<file path="src/rtl/tok_pkg.sv">
// Shared token encodings, matcher states and keyword constants for keyword_tokenizer.
package tok_pkg;

  typedef enum logic [1:0] {
    TOK_WORD  = 2'd0,
    TOK_BEGIN = 2'd1,
    TOK_END   = 2'd2,
    TOK_EOS   = 2'd3
  } tok_type_e;

  typedef enum logic [1:0] {
    ST_GAP   = 2'd0,
    ST_MATCH = 2'd1,
    ST_OTHER = 2'd2
  } match_state_e;

  localparam logic [7:0]  CHAR_SPACE = 8'h20;
  localparam logic [39:0] KW_BEGIN   = 40'h62_65_67_69_6e;
  localparam logic [23:0] KW_END     = 24'h65_6e_64;

  // Character at position i_idx of the selected keyword (0 = "begin", 1 = "end").
  function automatic logic [7:0] kw_char(input logic i_is_end, input logic [2:0] i_idx);
    logic [39:0] w_kw;
    w_kw = i_is_end ? {KW_END, 16'h0000} : KW_BEGIN;
    case (i_idx)
      3'd0:    kw_char = w_kw[39:32];
      3'd1:    kw_char = w_kw[31:24];
      3'd2:    kw_char = w_kw[23:16];
      3'd3:    kw_char = w_kw[15:8];
      3'd4:    kw_char = w_kw[7:0];
      default: kw_char = 8'h00;
    endcase
  endfunction

  function automatic logic [2:0] kw_len(input logic i_is_end);
    kw_len = i_is_end ? 3'd3 : 3'd5;
  endfunction

endpackage

</file>
<file path="src/rtl/tok_fifo2.sv">
// Two-entry shift FIFO for tokens; accepts up to two pushes per cycle, head is always entry 0.
module tok_fifo2
  import tok_pkg::*;
#(
  parameter int LEN_W = 8
) (
  input  logic             clk,
  input  logic             reset,
  input  logic             i_push0,
  input  tok_type_e        i_type0,
  input  logic [LEN_W-1:0] i_len0,
  input  logic             i_push1,
  input  tok_type_e        i_type1,
  input  logic [LEN_W-1:0] i_len1,
  input  logic             i_pop,
  output logic             o_valid,
  output tok_type_e        o_type,
  output logic [LEN_W-1:0] o_len,
  output logic             o_empty
);

  logic [1:0]       r_count;
  logic             r_valid;
  logic             r_empty;
  tok_type_e        r_type0;
  tok_type_e        r_type1;
  logic [LEN_W-1:0] r_len0;
  logic [LEN_W-1:0] r_len1;

  logic [1:0]       w_count_nxt;
  tok_type_e        w_type0_nxt;
  tok_type_e        w_type1_nxt;
  logic [LEN_W-1:0] w_len0_nxt;
  logic [LEN_W-1:0] w_len1_nxt;
  logic             w_pop;

  assign w_pop = r_valid & i_pop;

  // Pop shifts entry 1 forward first; pushes then land at the first free slot.
  always_comb begin
    w_type0_nxt = r_type0;
    w_len0_nxt  = r_len0;
    w_type1_nxt = r_type1;
    w_len1_nxt  = r_len1;
    w_count_nxt = r_count;
    if (w_pop) begin
      w_type0_nxt = r_type1;
      w_len0_nxt  = r_len1;
      w_count_nxt = r_count - 2'd1;
    end else begin
      w_count_nxt = r_count;
    end
    if (i_push0) begin
      case (w_count_nxt)
        2'd0: begin
          w_type0_nxt = i_type0;
          w_len0_nxt  = i_len0;
          if (i_push1) begin
            w_type1_nxt = i_type1;
            w_len1_nxt  = i_len1;
            w_count_nxt = 2'd2;
          end else begin
            w_count_nxt = 2'd1;
          end
        end
        2'd1: begin
          w_type1_nxt = i_type0;
          w_len1_nxt  = i_len0;
          w_count_nxt = 2'd2;
        end
        default: begin
          w_count_nxt = 2'd2;
        end
      endcase
    end else begin
      w_type1_nxt = w_type1_nxt;
    end
  end

  // Status flags are registered from the next count so no path runs from i_pop to outputs.
  always_ff @(posedge clk or negedge reset) begin
    if (!reset) begin
      r_count <= 2'd0;
      r_valid <= 1'b0;
      r_empty <= 1'b1;
      r_type0 <= TOK_WORD;
      r_type1 <= TOK_WORD;
      r_len0  <= '0;
      r_len1  <= '0;
    end else begin
      r_count <= w_count_nxt;
      r_valid <= (w_count_nxt != 2'd0);
      r_empty <= (w_count_nxt == 2'd0);
      r_type0 <= w_type0_nxt;
      r_type1 <= w_type1_nxt;
      r_len0  <= w_len0_nxt;
      r_len1  <= w_len1_nxt;
    end
  end

  assign o_valid = r_valid;
  assign o_type  = r_type0;
  assign o_len   = r_len0;
  assign o_empty = r_empty;

endmodule

</file>
<file path="src/rtl/keyword_tokenizer.sv">
// Splits a space-delimited byte stream into WORD/BEGIN/END/EOS tokens.
// Define CASE_FOLD_EN to fold 'A'-'Z' to lowercase before keyword matching.
module keyword_tokenizer
  import tok_pkg::*;
#(
  parameter int LEN_W = 8
) (
  input  logic             clk,
  input  logic             reset,
  input  logic             in_valid,
  input  logic [7:0]       in_data,
  input  logic             in_last,
  output logic             in_ready,
  output logic             tok_valid,
  output logic [1:0]       tok_type,
  output logic [LEN_W-1:0] tok_len,
  input  logic             tok_ready
);

  match_state_e     r_state;
  logic [2:0]       r_idx;
  logic             r_kw_end;
  logic [LEN_W-1:0] r_len;

  match_state_e     w_state_nxt;
  logic [2:0]       w_idx_nxt;
  logic             w_kw_end_nxt;
  logic [LEN_W-1:0] w_len_nxt;
  match_state_e     w_cur_state;
  logic [2:0]       w_cur_idx;
  logic             w_cur_kw;
  logic [LEN_W-1:0] w_cur_len;
  logic [7:0]       w_char;
  logic             w_accept;
  logic             w_is_space;
  logic             w_len_sat;
  logic             w_word_pending;
  tok_type_e        w_word_type;
  logic             w_push0;
  logic             w_push1;
  tok_type_e        w_type0;
  tok_type_e        w_type1;
  logic [LEN_W-1:0] w_len0;
  logic [LEN_W-1:0] w_len1;
  logic             w_in_ready;
  tok_type_e        w_fifo_type;

`ifdef CASE_FOLD_EN
  assign w_char = ((in_data >= 8'h41) && (in_data <= 8'h5a)) ? (in_data | 8'h20) : in_data;
`else
  assign w_char = in_data;
`endif

  assign w_accept   = in_valid & w_in_ready;
  assign w_is_space = (w_char == CHAR_SPACE);
  assign w_len_sat  = &r_len;

  // w_cur_* is the word as it stands after this character; it drives both the
  // next state and the type/length of any token emitted this cycle.
  always_comb begin
    w_cur_state    = r_state;
    w_cur_idx      = r_idx;
    w_cur_kw       = r_kw_end;
    w_cur_len      = r_len;
    w_state_nxt    = r_state;
    w_idx_nxt      = r_idx;
    w_kw_end_nxt   = r_kw_end;
    w_len_nxt      = r_len;
    w_push0        = 1'b0;
    w_push1        = 1'b0;
    w_type0        = TOK_WORD;
    w_type1        = TOK_EOS;
    w_len0         = '0;
    w_len1         = '0;
    w_word_pending = 1'b0;
    w_word_type    = TOK_WORD;

    if (!w_is_space) begin
      w_cur_len = w_len_sat ? r_len : (r_len + LEN_W'(1));
      case (r_state)
        ST_GAP: begin
          if (w_char == kw_char(1'b0, 3'd0)) begin
            w_cur_state = ST_MATCH;
            w_cur_kw    = 1'b0;
            w_cur_idx   = 3'd1;
          end else if (w_char == kw_char(1'b1, 3'd0)) begin
            w_cur_state = ST_MATCH;
            w_cur_kw    = 1'b1;
            w_cur_idx   = 3'd1;
          end else begin
            w_cur_state = ST_OTHER;
            w_cur_idx   = 3'd0;
          end
        end
        ST_MATCH: begin
          // A saturating length also demotes the word, so keywords never carry a clipped count.
          if (!w_len_sat && (r_idx < kw_len(r_kw_end)) && (w_char == kw_char(r_kw_end, r_idx))) begin
            w_cur_idx = r_idx + 3'd1;
          end else begin
            w_cur_state = ST_OTHER;
          end
        end
        default: begin
          w_cur_state = ST_OTHER;
        end
      endcase
    end else begin
      w_cur_len = r_len;
    end

    w_word_pending = w_is_space ? (r_state != ST_GAP) : 1'b1;
    if ((w_cur_state == ST_MATCH) && (w_cur_idx == kw_len(w_cur_kw))) begin
      w_word_type = w_cur_kw ? TOK_END : TOK_BEGIN;
    end else begin
      w_word_type = TOK_WORD;
    end

    if (w_accept) begin
      if (in_last || w_is_space) begin
        w_state_nxt  = ST_GAP;
        w_idx_nxt    = 3'd0;
        w_kw_end_nxt = 1'b0;
        w_len_nxt    = '0;
        if (w_word_pending) begin
          w_push0 = 1'b1;
          w_type0 = w_word_type;
          w_len0  = w_cur_len;
          w_push1 = in_last;
        end else begin
          w_push0 = in_last;
          w_type0 = TOK_EOS;
        end
      end else begin
        w_state_nxt  = w_cur_state;
        w_idx_nxt    = w_cur_idx;
        w_kw_end_nxt = w_cur_kw;
        w_len_nxt    = w_cur_len;
      end
    end else begin
      w_state_nxt = r_state;
    end
  end

  // Matcher state register.
  always_ff @(posedge clk or negedge reset) begin
    if (!reset) begin
      r_state  <= ST_GAP;
      r_idx    <= 3'd0;
      r_kw_end <= 1'b0;
      r_len    <= '0;
    end else begin
      r_state  <= w_state_nxt;
      r_idx    <= w_idx_nxt;
      r_kw_end <= w_kw_end_nxt;
      r_len    <= w_len_nxt;
    end
  end

  tok_fifo2 #(.LEN_W(LEN_W)) u_fifo (
    .clk     (clk),
    .reset   (reset),
    .i_push0 (w_push0),
    .i_type0 (w_type0),
    .i_len0  (w_len0),
    .i_push1 (w_push1),
    .i_type1 (w_type1),
    .i_len1  (w_len1),
    .i_pop   (tok_ready),
    .o_valid (tok_valid),
    .o_type  (w_fifo_type),
    .o_len   (tok_len),
    .o_empty (w_in_ready)
  );

  assign tok_type = w_fifo_type;
  assign in_ready = w_in_ready;

endmodule

</file>
<file path="config.mk">
export PLATFORM = ihp-sg13g2
export DESIGN_NAME = keyword_tokenizer
export DESIGN_NICKNAME = d
export VERILOG_FILES = /design/src/rtl/tok_pkg.sv /design/src/rtl/tok_fifo2.sv /design/src/rtl/keyword_tokenizer.sv
export SDC_FILE = /design/constraint.sdc
export NUM_CORES = 1
export LEC_CHECK = 0
export ABC_AREA = 0
export BUFFER_PORTS_ARGS = -buffer_cell sg13g2_buf_2
export CORE_UTILIZATION = 53
export CTS_CLUSTER_SIZE = 4
export DETAILED_ROUTE_END_ITERATION = 12
export GPL_TIMING_DRIVEN = 0
export PLACE_DENSITY_LB_ADDON = 0.12
export SLEW_MARGIN = 40
export SYNTH_ARGS = -nofsm -noshare
export SYNTH_HDL_FRONTEND = slang
export SYNTH_SLANG_ARGS = --single-unit
</file>
<file path="constraint.sdc">
create_clock -name clk -period 1.3 [get_ports clk]
set_input_delay 0.065 -clock clk [delete_from_list [all_inputs] [get_ports clk]]
set_output_delay 0.065 -clock clk [all_outputs]
set_load 0.005 [all_outputs]
</file>
# After elaboration in Yosys (flattened, before gate mapping)
# Index checks and enable logic that the tools add are counted.
# classes
n_addsub	3
order_cmp	1
n_eq_ne	13
mux	55
bitwise	2
n_reduce_logical	14
# op_table
cell	count
8-bit 2-to-1 mux	12
8-bit case mux with 5 select lines	1
2-bit 2-to-1 mux	18
35-bit 2-to-1 mux	1
8-bit by 7-bit == test with 1-bit output (second input constant)	2
8-bit case mux with 2 select lines	1
3-bit 2-to-1 mux	5
1-bit 2-to-1 mux	14
8-bit by 1-bit adder with 8-bit output (second input constant)	1
8-bit by 6-bit == test with 1-bit output (second input constant)	1
8-bit == test	1
2-bit case mux with 2 select lines	2
8-bit AND reduction	1
2-bit by 1-bit == test with 1-bit output (second input constant)	3
3-bit by 2-bit == test with 1-bit output (second input constant)	2
2-bit logical NOT	3
3-bit case mux with 2 select lines	1
2-bit nonzero test	3
3-bit by 1-bit adder with 3-bit output (second input constant)	1
3-bit by 1-bit == test with 1-bit output (second input constant)	1
3-bit == test	1
3-bit == test (second input constant)	1
1-bit logical AND	3
3-bit logical NOT	1
7 further kinds	8
# totals
reg_bits	38
out_inout_bits	12
wordCells	99

# Depth between registers and ports, before layout
# Gate-level depths: netlist of run 1.
# depth
depth_word	17
mapped_depth	9
ltp_nobuf	7

# Cells and area by module
# A second synthesis of run 1 with hierarchy kept.
# unflattened
cells_unflattened	286
area_unflattened_um2	4668.4
# modules_own_cells
module	instances	cells_each	area_each_um2	seq_area_each_um2
keyword_tokenizer	1	194	2476.6	685.8
tok_fifo2	1	92	2191.8	1175.7

# Worst setup path before layout of run 1
# Ideal clock, no wire load.
# synth_path
kind	reg-to-reg
from	reg r_idx[2]
to	reg u_fifo.r_type0[1], in the netlist u_fifo.o_type[1]
setup_time_ns	0.135
arrival_ns	1.224
required_ns	1.165
slack_ns	-0.059
path_stages_with_launch	8
n_path_buf	0
synth_period_minus_slack_ns	1.359
cell_sequence	dfrbpq_1 -> nor2b_2 -> a22oi_1 -> a21o_1 -> a221oi_1 -> nand3_1 -> and3_1 -> nor4_2
# synth_between
elab_chain_len	17
elab_cells_between_ends	28
cone_classes	add/sub (1); order compare (1); eq/ne (7); mux (15); reduce/logical (4)
# synth_lines
element	line	rtl
start: declaration	keyword_tokenizer.sv:21	logic [2:0] r_idx;
start signal: assignment	keyword_tokenizer.sv:153	r_idx <= w_idx_nxt;
3-bit == test, or another cell as far along	tok_pkg.sv:25	case (i_idx)
8-bit case mux with 5 select lines	tok_pkg.sv:25	
8-bit 2-to-1 mux	keyword_tokenizer.sv:80	case (r_state)
8-bit 2-to-1 mux	keyword_tokenizer.sv:78	if (!w_is_space) begin
8-bit == test	keyword_tokenizer.sv:97	if (!w_len_sat && (r_idx < kw_len(r_kw_end)) && (w_char == kw_char(r_kw_end, r_idx))) begin
1-bit logical AND	keyword_tokenizer.sv:97	
3-bit 2-to-1 mux / 2-bit 2-to-1 mux (equally long branches)	keyword_tokenizer.sv:97	
3-bit case mux with 2 select lines / 2-bit case mux with 2 select lines (equally long branches)	keyword_tokenizer.sv:80	
3-bit 2-to-1 mux / 2-bit 2-to-1 mux (equally long branches)	keyword_tokenizer.sv:78	
3-bit == test / 2-bit by 1-bit == test with 1-bit output (equally long branches)	keyword_tokenizer.sv:112	if ((w_cur_state == ST_MATCH) && (w_cur_idx == kw_len(w_cur_kw))) begin
1-bit logical AND (*)	keyword_tokenizer.sv:112	
2-bit 2-to-1 mux (*)	keyword_tokenizer.sv:112	
2-bit 2-to-1 mux (*)	keyword_tokenizer.sv:124	if (w_word_pending) begin
2-bit 2-to-1 mux (*)	keyword_tokenizer.sv:119	if (in_last || w_is_space) begin
2-bit 2-to-1 mux (*)	keyword_tokenizer.sv:118	if (w_accept) begin
2-bit 2-to-1 mux (*)	tok_fifo2.sv:54	case (w_count_nxt)
2-bit 2-to-1 mux (*)	tok_fifo2.sv:53	if (i_push0) begin
end signal: assignment	tok_fifo2.sv:94	r_type0 <= w_type0_nxt;
end: declaration	tok_fifo2.sv:25	tok_type_e r_type0;
# Every way passes the cells marked *; elsewhere a longest branch is shown, timed or not. The select of a mux whose other input is x is not followed.
# A chain may end at the register's enable or synchronous reset.

# Final worst setup path of run 1
# layout_path
from	reg r_idx[0]
to	reg r_idx[1]
# layout_between
elab_chain_len	10
elab_cells_between_ends	17
cone_classes	add/sub (1); order compare (1); eq/ne (5); mux (7); reduce/logical (3)
# layout_lines
element	line
3-bit == test, or another cell as far along	tok_pkg.sv:25
8-bit case mux with 5 select lines	tok_pkg.sv:25
8-bit 2-to-1 mux	keyword_tokenizer.sv:80
8-bit 2-to-1 mux	keyword_tokenizer.sv:78
8-bit == test	keyword_tokenizer.sv:97
1-bit logical AND	keyword_tokenizer.sv:97
3-bit 2-to-1 mux (*)	keyword_tokenizer.sv:97
3-bit case mux with 2 select lines (*)	keyword_tokenizer.sv:80
3-bit 2-to-1 mux (*)	keyword_tokenizer.sv:78
3-bit 2-to-1 mux (*)	keyword_tokenizer.sv:119
# Marked as above.

==> qor.csv, run 1 <==
metric;value;unit
run status;finished with violations;
failing checks;setup timing;
fraction of power spent switching nets;26.7;%
Site Rows;23;
number of antenna violations at the first check in global routing;0;
Starting Density;54.8;%
count of buffers inserted at the top-level ports;24;
buffer depth of the longest clock path;2;
count of non-filler cells in the finished layout;351;
top-area cell type share of the netlist area;44.0;%
number of tap instances;0;
Reg power frac;52.2;%
post-route fraction of the period consumed by the critical path;114;%
Area Growth Syn to Fin;20.8;%
max cap viols;0;
final hold violations;0;
Total GRT Usage;7.74;%
biggest fanout along the worst timing path;4;
P_sw;1.11;mW
number of CTS-inserted buffers;9;
largest area contributor in the synthesized netlist;dfrbpq_1;
wire length of the first global-routing pass;13400;um
CTS clock-pin slew for the worst setup and hold paths;0.04;ns
fraction of the yosys area taken by sequential cells;44.0;%
Hold-fix buffers, CTS;0;
Worst EP required;1.39;ns
critical path type;reg -> reg;
Worst Skew;0.00551;ns
violation count after the first detailed-routing iteration;134;
CP peak stage delay;0.20;ns
final-layout fill cell count;432;
IR Drop Worst-Case VDD;0.0121;V
pins over their fanout limit;0;
wire length after detailed routing;8580;um
Inst Count DP;316;
pin slew with the least headroom to its limit;0.312;ns
vias after detailed routing;2225;
CP endpoint kind;flip-flop;
fraction of layout cells with a size suffix above 1;23.9;%
DIE AREA;0.0155;sq mm
Max Fclk;674;MHz
number of failing setup endpoints in the final timing report;8;
most frequent cell on the critical path;o21ai_1;
length of routed Metal3 wiring;3930;um
number of iterations in the first detailed-routing pass;4;
number of nets still failing antenna checks after routing;0;
number of diodes;0;
Hold Slack;0.148;ns
clock share of power;13.9;%
detailed-routed wire length on Metal4;371;um
PnR worst setup slack;-0.185;ns
cell leakage power;185;nW
Cell Area, Synth;0.00423;sq mm
most frequent cells in the layout;nand2_1 (39), buf_1 (34), buf_2 (32), dfrbpq_1 (32), o21ai_1 (31);
most common cell after layout, fill and taps aside;nand2_1;
NumNets Final;359;
Min Clock Period, post-route;1.48;ns
worst min-delay path class;in -> async;
max-slew violation total from the final report;0;
worst relative slew slack;87.6;%
total negative slack;-0.928;ns
synthesized netlist net count;288;
number of standard cells after synthesis;275;
placer congestion estimate;0.516;
setup slack, reg-to-reg;-0.18;ns
number of top-level design ports;25;
highest-delay cell along the critical path;dfrbpq_2;
chip width;124;um
synth warn;1;
Synth area leaders;dfrbpq_1 (44%), nand2_1 (7.0%), o21ai_1 (6.7%);
internal power consumption;3.04;mW
clock tree from TritonCTS;built;
Final Power;4.15;mW
area inside the core boundary;0.00772;sq mm
part of the total power dissipated in combinational logic;34.0;%
Detail Placement HPWL;6220;um
overall die height;124;um
wire length on Metal2;4280;um
post-synthesis sequential element count;38;
pin count of the biggest net entering global routing;9;
chain of cells forming the critical path;buf_8 > or2_1 > o21ai_1 > a22oi_1 > a221oi_1 > buf_2 > nand3_1 > buf_4 > mux2_1 > o21ai_1;
average cell area after synthesis;15.4;sq um
power density of the placed cells;813;mW/mm^2
clk sinks;38;
latest clock arrival within the worst-skew pair;0.22;ns
startpoint class of the critical path;flip-flop;
setup repair after global routing missed its margin;yes;
post-detailed-route wirelength per cell;24.4;um
residual DRC count;0;
Via-to-Cell Ratio;6.34;
overflow left after global routing;0;
# H-tree levels;3;
Clock Root Buffer;buf_4;
number of global-route vias before repair;2248;
count of cell types in the netlist;33;
arrival time of the worst setup path;1.58;ns
cell type report:
cell class                      instances  area (sq um)  area share (%)
Multi-Input combinational cell        212          2240            43.9
Sequential cell                        38          1870            36.7
Timing Repair Buffer                   61           604            11.8
Clock buffer                           14           167            3.27
Buffer                                 10           127            2.49
Inverter                               14          81.6            1.60
Clock inverter                          2          10.9           0.213
worst paths after layout:
kind / start / end / cells after the start
setup / recovery: r_idx[0] / r_idx[1] / 10
hold / removal: reset / r_len[7] / 2
setup reg to reg: r_idx[0] / r_idx[1] / 10
hold reg to reg: u_fifo.r_len1[7] / u_fifo.r_len1[7] / 2
max in group asynchronous: reset / u_fifo.r_len1[1] / 3
min in group clk: in_last / u_fifo.r_count[0] / 4
power by group through the flow:
stage	Combinational, mW	Clock [mW]	Sequential [mW]
floorplan	0.806	0	2.15
global placement	1.10	0	2.18
detailed placement	1.15	0	2.18
CTS	1.31	0.596	2.16
global route	1.55	0.640	2.19
finish	1.41	0.576	2.17
Yosys cell counts:
cell type and number:
o21ai_1 31, dfrbpq_1 38, nor3_1 7, nand4_1 5
a22oi_1 13, nor4_1 6, or2_1 5, a21o_1 6
inv_1 11, a21oi_2 1, xnor2_1 3, and2_1 4
nand3_1 9, nor2_2 2, buf_1 6, mux2_1 15
or4_1 1, buf_2 2, nand2_1 41, nand2b_1 6
xor2_1 3, a221oi_1 2, inv_2 3, nor2_1 19
nand3b_1 3, a21oi_1 12, and3_1 3, or3_1 3
and4_1 3, nor2b_1 6, nor2b_2 1, buf_8 3
nor4_2 2
flip-flops by register name, summed over array words and instances (netlist names), 2 cells and up:
register        cells
u_fifo.o_len        8
r_len               8
u_fifo.r_len1       8
r_idx               3
r_state             2
u_fifo.o_type       2
u_fifo.r_type1      2
u_fifo.r_count      2
layer usage:
metal	vias to the layer above	share of wire (%)	track usage (%)
Metal3	71	46	12.6
Metal4	0	4.3	0.183
Metal5	-	0	0
Metal2	1003	50	19.0
Metal1	1151	-	-
critical path: cells and delay by family (launching register included):
| kind | cells | cell delay [ns] |
|---|---|---|
| buf+inv | 3 | 0.33 |
| flops | 1 | 0.20 |
| mux | 1 | 0.13 |
| simple gates | 2 | 0.22 |
| compound gates | 4 | 0.48 |
kinds of logic after synthesis:
family | count (synthesis) | synth area share [%]
compound gates | 65 | 15.4
xor+xnor | 6 | 2.06
buf+inv | 25 | 5.06
flops | 38 | 44.0
mux | 15 | 6.44
simple gates | 126 | 27.0
per-stage QoR:
| step | utilization, % | area, sq um | setup slack, ns |
|---|---|---|---|
| global placement | 57.6 | 4450 | -0.244 |
| global route | 66.1 | 5110 | -0.280 |
| detailed placement | 59.2 | 4570 | -0.467 |
| finish | 66.1 | 5110 | -0.185 |
| floorplan | - | 4230 | 0.00125 |
| CTS | 64.1 | 4950 | -0.119 |
what timing repair did:
action,in CTS,in global routing
pin swaps,12,18
setup buffers,7,13
resized for setup,26,16
endpoints found under the setup margin,13,25
No activity file was read; power rests on OpenSTA's default activity.
==> run 2, diff against run 1 <==
--- a/config.mk
+++ b/config.mk
@@ -7,12 +7,12 @@
 export LEC_CHECK = 0
 export ABC_AREA = 0
 export BUFFER_PORTS_ARGS = -buffer_cell sg13g2_buf_2
-export CORE_UTILIZATION = 53
+export CORE_UTILIZATION = 54
 export CTS_CLUSTER_SIZE = 4
 export DETAILED_ROUTE_END_ITERATION = 12
-export GPL_TIMING_DRIVEN = 0
 export PLACE_DENSITY_LB_ADDON = 0.12
 export SLEW_MARGIN = 40
 export SYNTH_ARGS = -nofsm -noshare
 export SYNTH_HDL_FRONTEND = slang
+export SYNTH_HIERARCHICAL = 1
 export SYNTH_SLANG_ARGS = --single-unit
==> qor.csv, run 2 <==
metric;value;unit
post-route fraction of the period consumed by the critical path;126;%
clk sinks;38;
wire length after detailed routing;9750;um
PnR worst setup slack;-0.336;ns
Worst EP required;1.42;ns
number of failing setup endpoints in the final timing report;10;
arrival time of the worst setup path;1.75;ns
Final Power;4.37;mW
Max Fclk;611;MHz
number of diodes;0;
area inside the core boundary;0.00840;sq mm
pin count of the biggest net entering global routing;9;
Clock Root Buffer;buf_4;
biggest fanout along the worst timing path;7;
top cells by count, synth;mux2_1 (43), dfrbpq_1 (38), a21oi_1 (28);
post-detailed-route wirelength per cell;21.7;um
max-slew violation total from the final report;0;
xor-xnor portion of the synthesized cell area;2.80;%
vias after detailed routing;2607;
most common cell after layout, fill and taps aside;buf_1;
fraction of layout cells with a size suffix above 1;21.8;%
number of nets still failing antenna checks after routing;0;
setup repair after global routing missed its margin;yes;
Detail Placement HPWL;7130;um
number of global-route vias before repair;2668;
overall die height;128;um
fraction of the yosys area taken by sequential cells;39.9;%
number of CTS-inserted buffers;9;
failing checks;setup timing;
clock share of power;13.3;%
count of cell types in the netlist;35;
critical path type;reg -> reg;
Starting Density;55.5;%
violation count after the first detailed-routing iteration;132;
number of top-level design ports;25;
multiplexer share of the synthesized area;16.7;%
power density of the placed cells;696;mW/mm^2
overflow left after global routing;0;
fraction of power spent switching nets;24.3;%
IR Drop Worst-Case VDD;0.0141;V
P_sw;1.06;mW
number of antenna violations at the first check in global routing;0;
flip-flop cell with the highest count after synthesis;dfrbpq_1;
Reg power frac;52.4;%
startpoint class of the critical path;flip-flop;
count of buffers inserted at the top-level ports;24;
Hold-fix buffers, CTS;0;
worst setup path start;r_kw_end;
synth warn;4;
chip width;128;um
cell leakage power;174;nW
number of tap instances;0;
most frequent cells in the layout;buf_1 (107), mux2_1 (43), buf_2 (36), dfrbpq_1 (35), o21ai_1 (22);
Total GRT Usage;8.28;%
wire length of the first global-routing pass;15300;um
top-area cell type share of the netlist area;39.9;%
Via-to-Cell Ratio;5.81;
residual DRC count;0;
most frequent cell after synthesis;mux2_1;
Worst Skew;0.00984;ns
Cell Area, Synth;0.00467;sq mm
CP endpoint kind;flip-flop;
main combinational cell family by area after synthesis;simple AND/OR/NAND/NOR gates;
number of iterations in the first detailed-routing pass;4;
clock tree from TritonCTS;built;
Area Growth Syn to Fin;34.3;%
pin slew with the least headroom to its limit;0.272;ns
Synth area leaders;dfrbpq_1 (40%), mux2_1 (17%), a21oi_1 (5.4%);
latest clock arrival within the worst-skew pair;0.23;ns
part of the total power dissipated in combinational logic;34.3;%
buffer depth of the longest clock path;2;
Hold Slack;0.0677;ns
final hold violations;0;
worst relative slew slack;89.2;%
Site Rows;24;
NumNets Final;457;
Min Clock Period, post-route;1.64;ns
# H-tree levels;3;
worst min-delay path class;in -> async;
max cap viols;0;
share of synthesized cell area in and, or, nand and nor gates;22.0;%
DIE AREA;0.0164;sq mm
average cell area after synthesis;16.3;sq um
placer congestion estimate;0.490;
pins over their fanout limit;0;
worst reg2reg startpoint;r_kw_end;
largest area contributor in the synthesized netlist;dfrbpq_1;
number of standard cells after synthesis;286;
post-synthesis sequential element count;38;
CTS clock-pin slew for the worst setup and hold paths;0.05;ns
internal power consumption;3.31;mW
post-synthesis compound-gate area fraction;13.6;%
setup slack, reg-to-reg;-0.34;ns
run status;finished with violations;
## run 2: routing by layer
metal,wire length (um),track usage [%],vias up,share of wire (%)
Metal1,-,-,1359,-
Metal2,5290,21.2,1178,54
Metal3,4050,12.9,70,41
Metal4,417,0,0,4.3
Metal5,0,0,-,0
## run 2: metrics by stage
stage | TNS [ns] | area, sq um | instances | worst slack, ns | util, %
detailed placement | -6.09 | 5720 | 413 | -0.339 | 68.0
finish | -1.58 | 6270 | 449 | -0.336 | 74.6
global route | -2.74 | 6270 | 449 | -0.428 | 74.6
global placement | -5.34 | 5720 | 413 | -0.308 | 68.0
floorplan | -1.95 | 4760 | 294 | -0.159 | -
CTS | -1.33 | 5970 | 437 | -0.267 | 71.1
## run 2: final cells by class
type	instances	area, sq um
repair buffers	151	1390
fillers	391	2130
clock inverters	2	10.9
tie cells	10	72.6
inverters	11	59.9
flip-flops and latches	38	1870
multi-input cells	223	2700
clock buffers	14	167
## run 2: power groups by stage
stage                     clock, mW  sequential [mW]  combinational, mW
after global routing          0.626             2.32               1.64
after global placement            0             2.30               1.40
after detailed placement          0             2.30               1.43
final                         0.580             2.29               1.50
after floorplan                   0             2.30              0.895
after CTS                     0.586             2.29               1.45
## run 2: critical path: stages, from the launching register on
cell and delay, ns:
dfrbpq_2 0.22, nor3_2 0.11, buf_2 0.10, o21ai_1 0.05, o21ai_1 0.09, buf_2 0.12
and4_1 0.18, a21o_1 0.12, nand4_1 0.15, o21ai_1 0.16, mux2_1 0.14, mux2_1 0.09
## run 2: repair_timing
action                     in CTS  in global routing
resized for setup               8                 31
pin swaps                      19                 25
setup buffers                   9                 14
setup endpoints to repair       9                 34
## run 2: path summary, 6_finish.rpt
kind                                endpoint  cells after the start
min in group clk           u_fifo/r_count[1]                      4
min                         u_fifo/r_len1[0]                      1
min reg2reg                 u_fifo/r_len1[5]                      1
max in group asynchronous  u_fifo/r_count[0]                      2
max reg2reg                u_fifo/r_type1[0]                     11
max                        u_fifo/r_type1[0]                     11
## run 2: logic make-up (layout without fill, tap and decap cells)
group	count (synthesis)	in the layout
simple gates	107	107
other cells	2	10
compound gates	64	64
mux	43	43
xor+xnor	9	9
flops	38	38
buf+inv	23	178
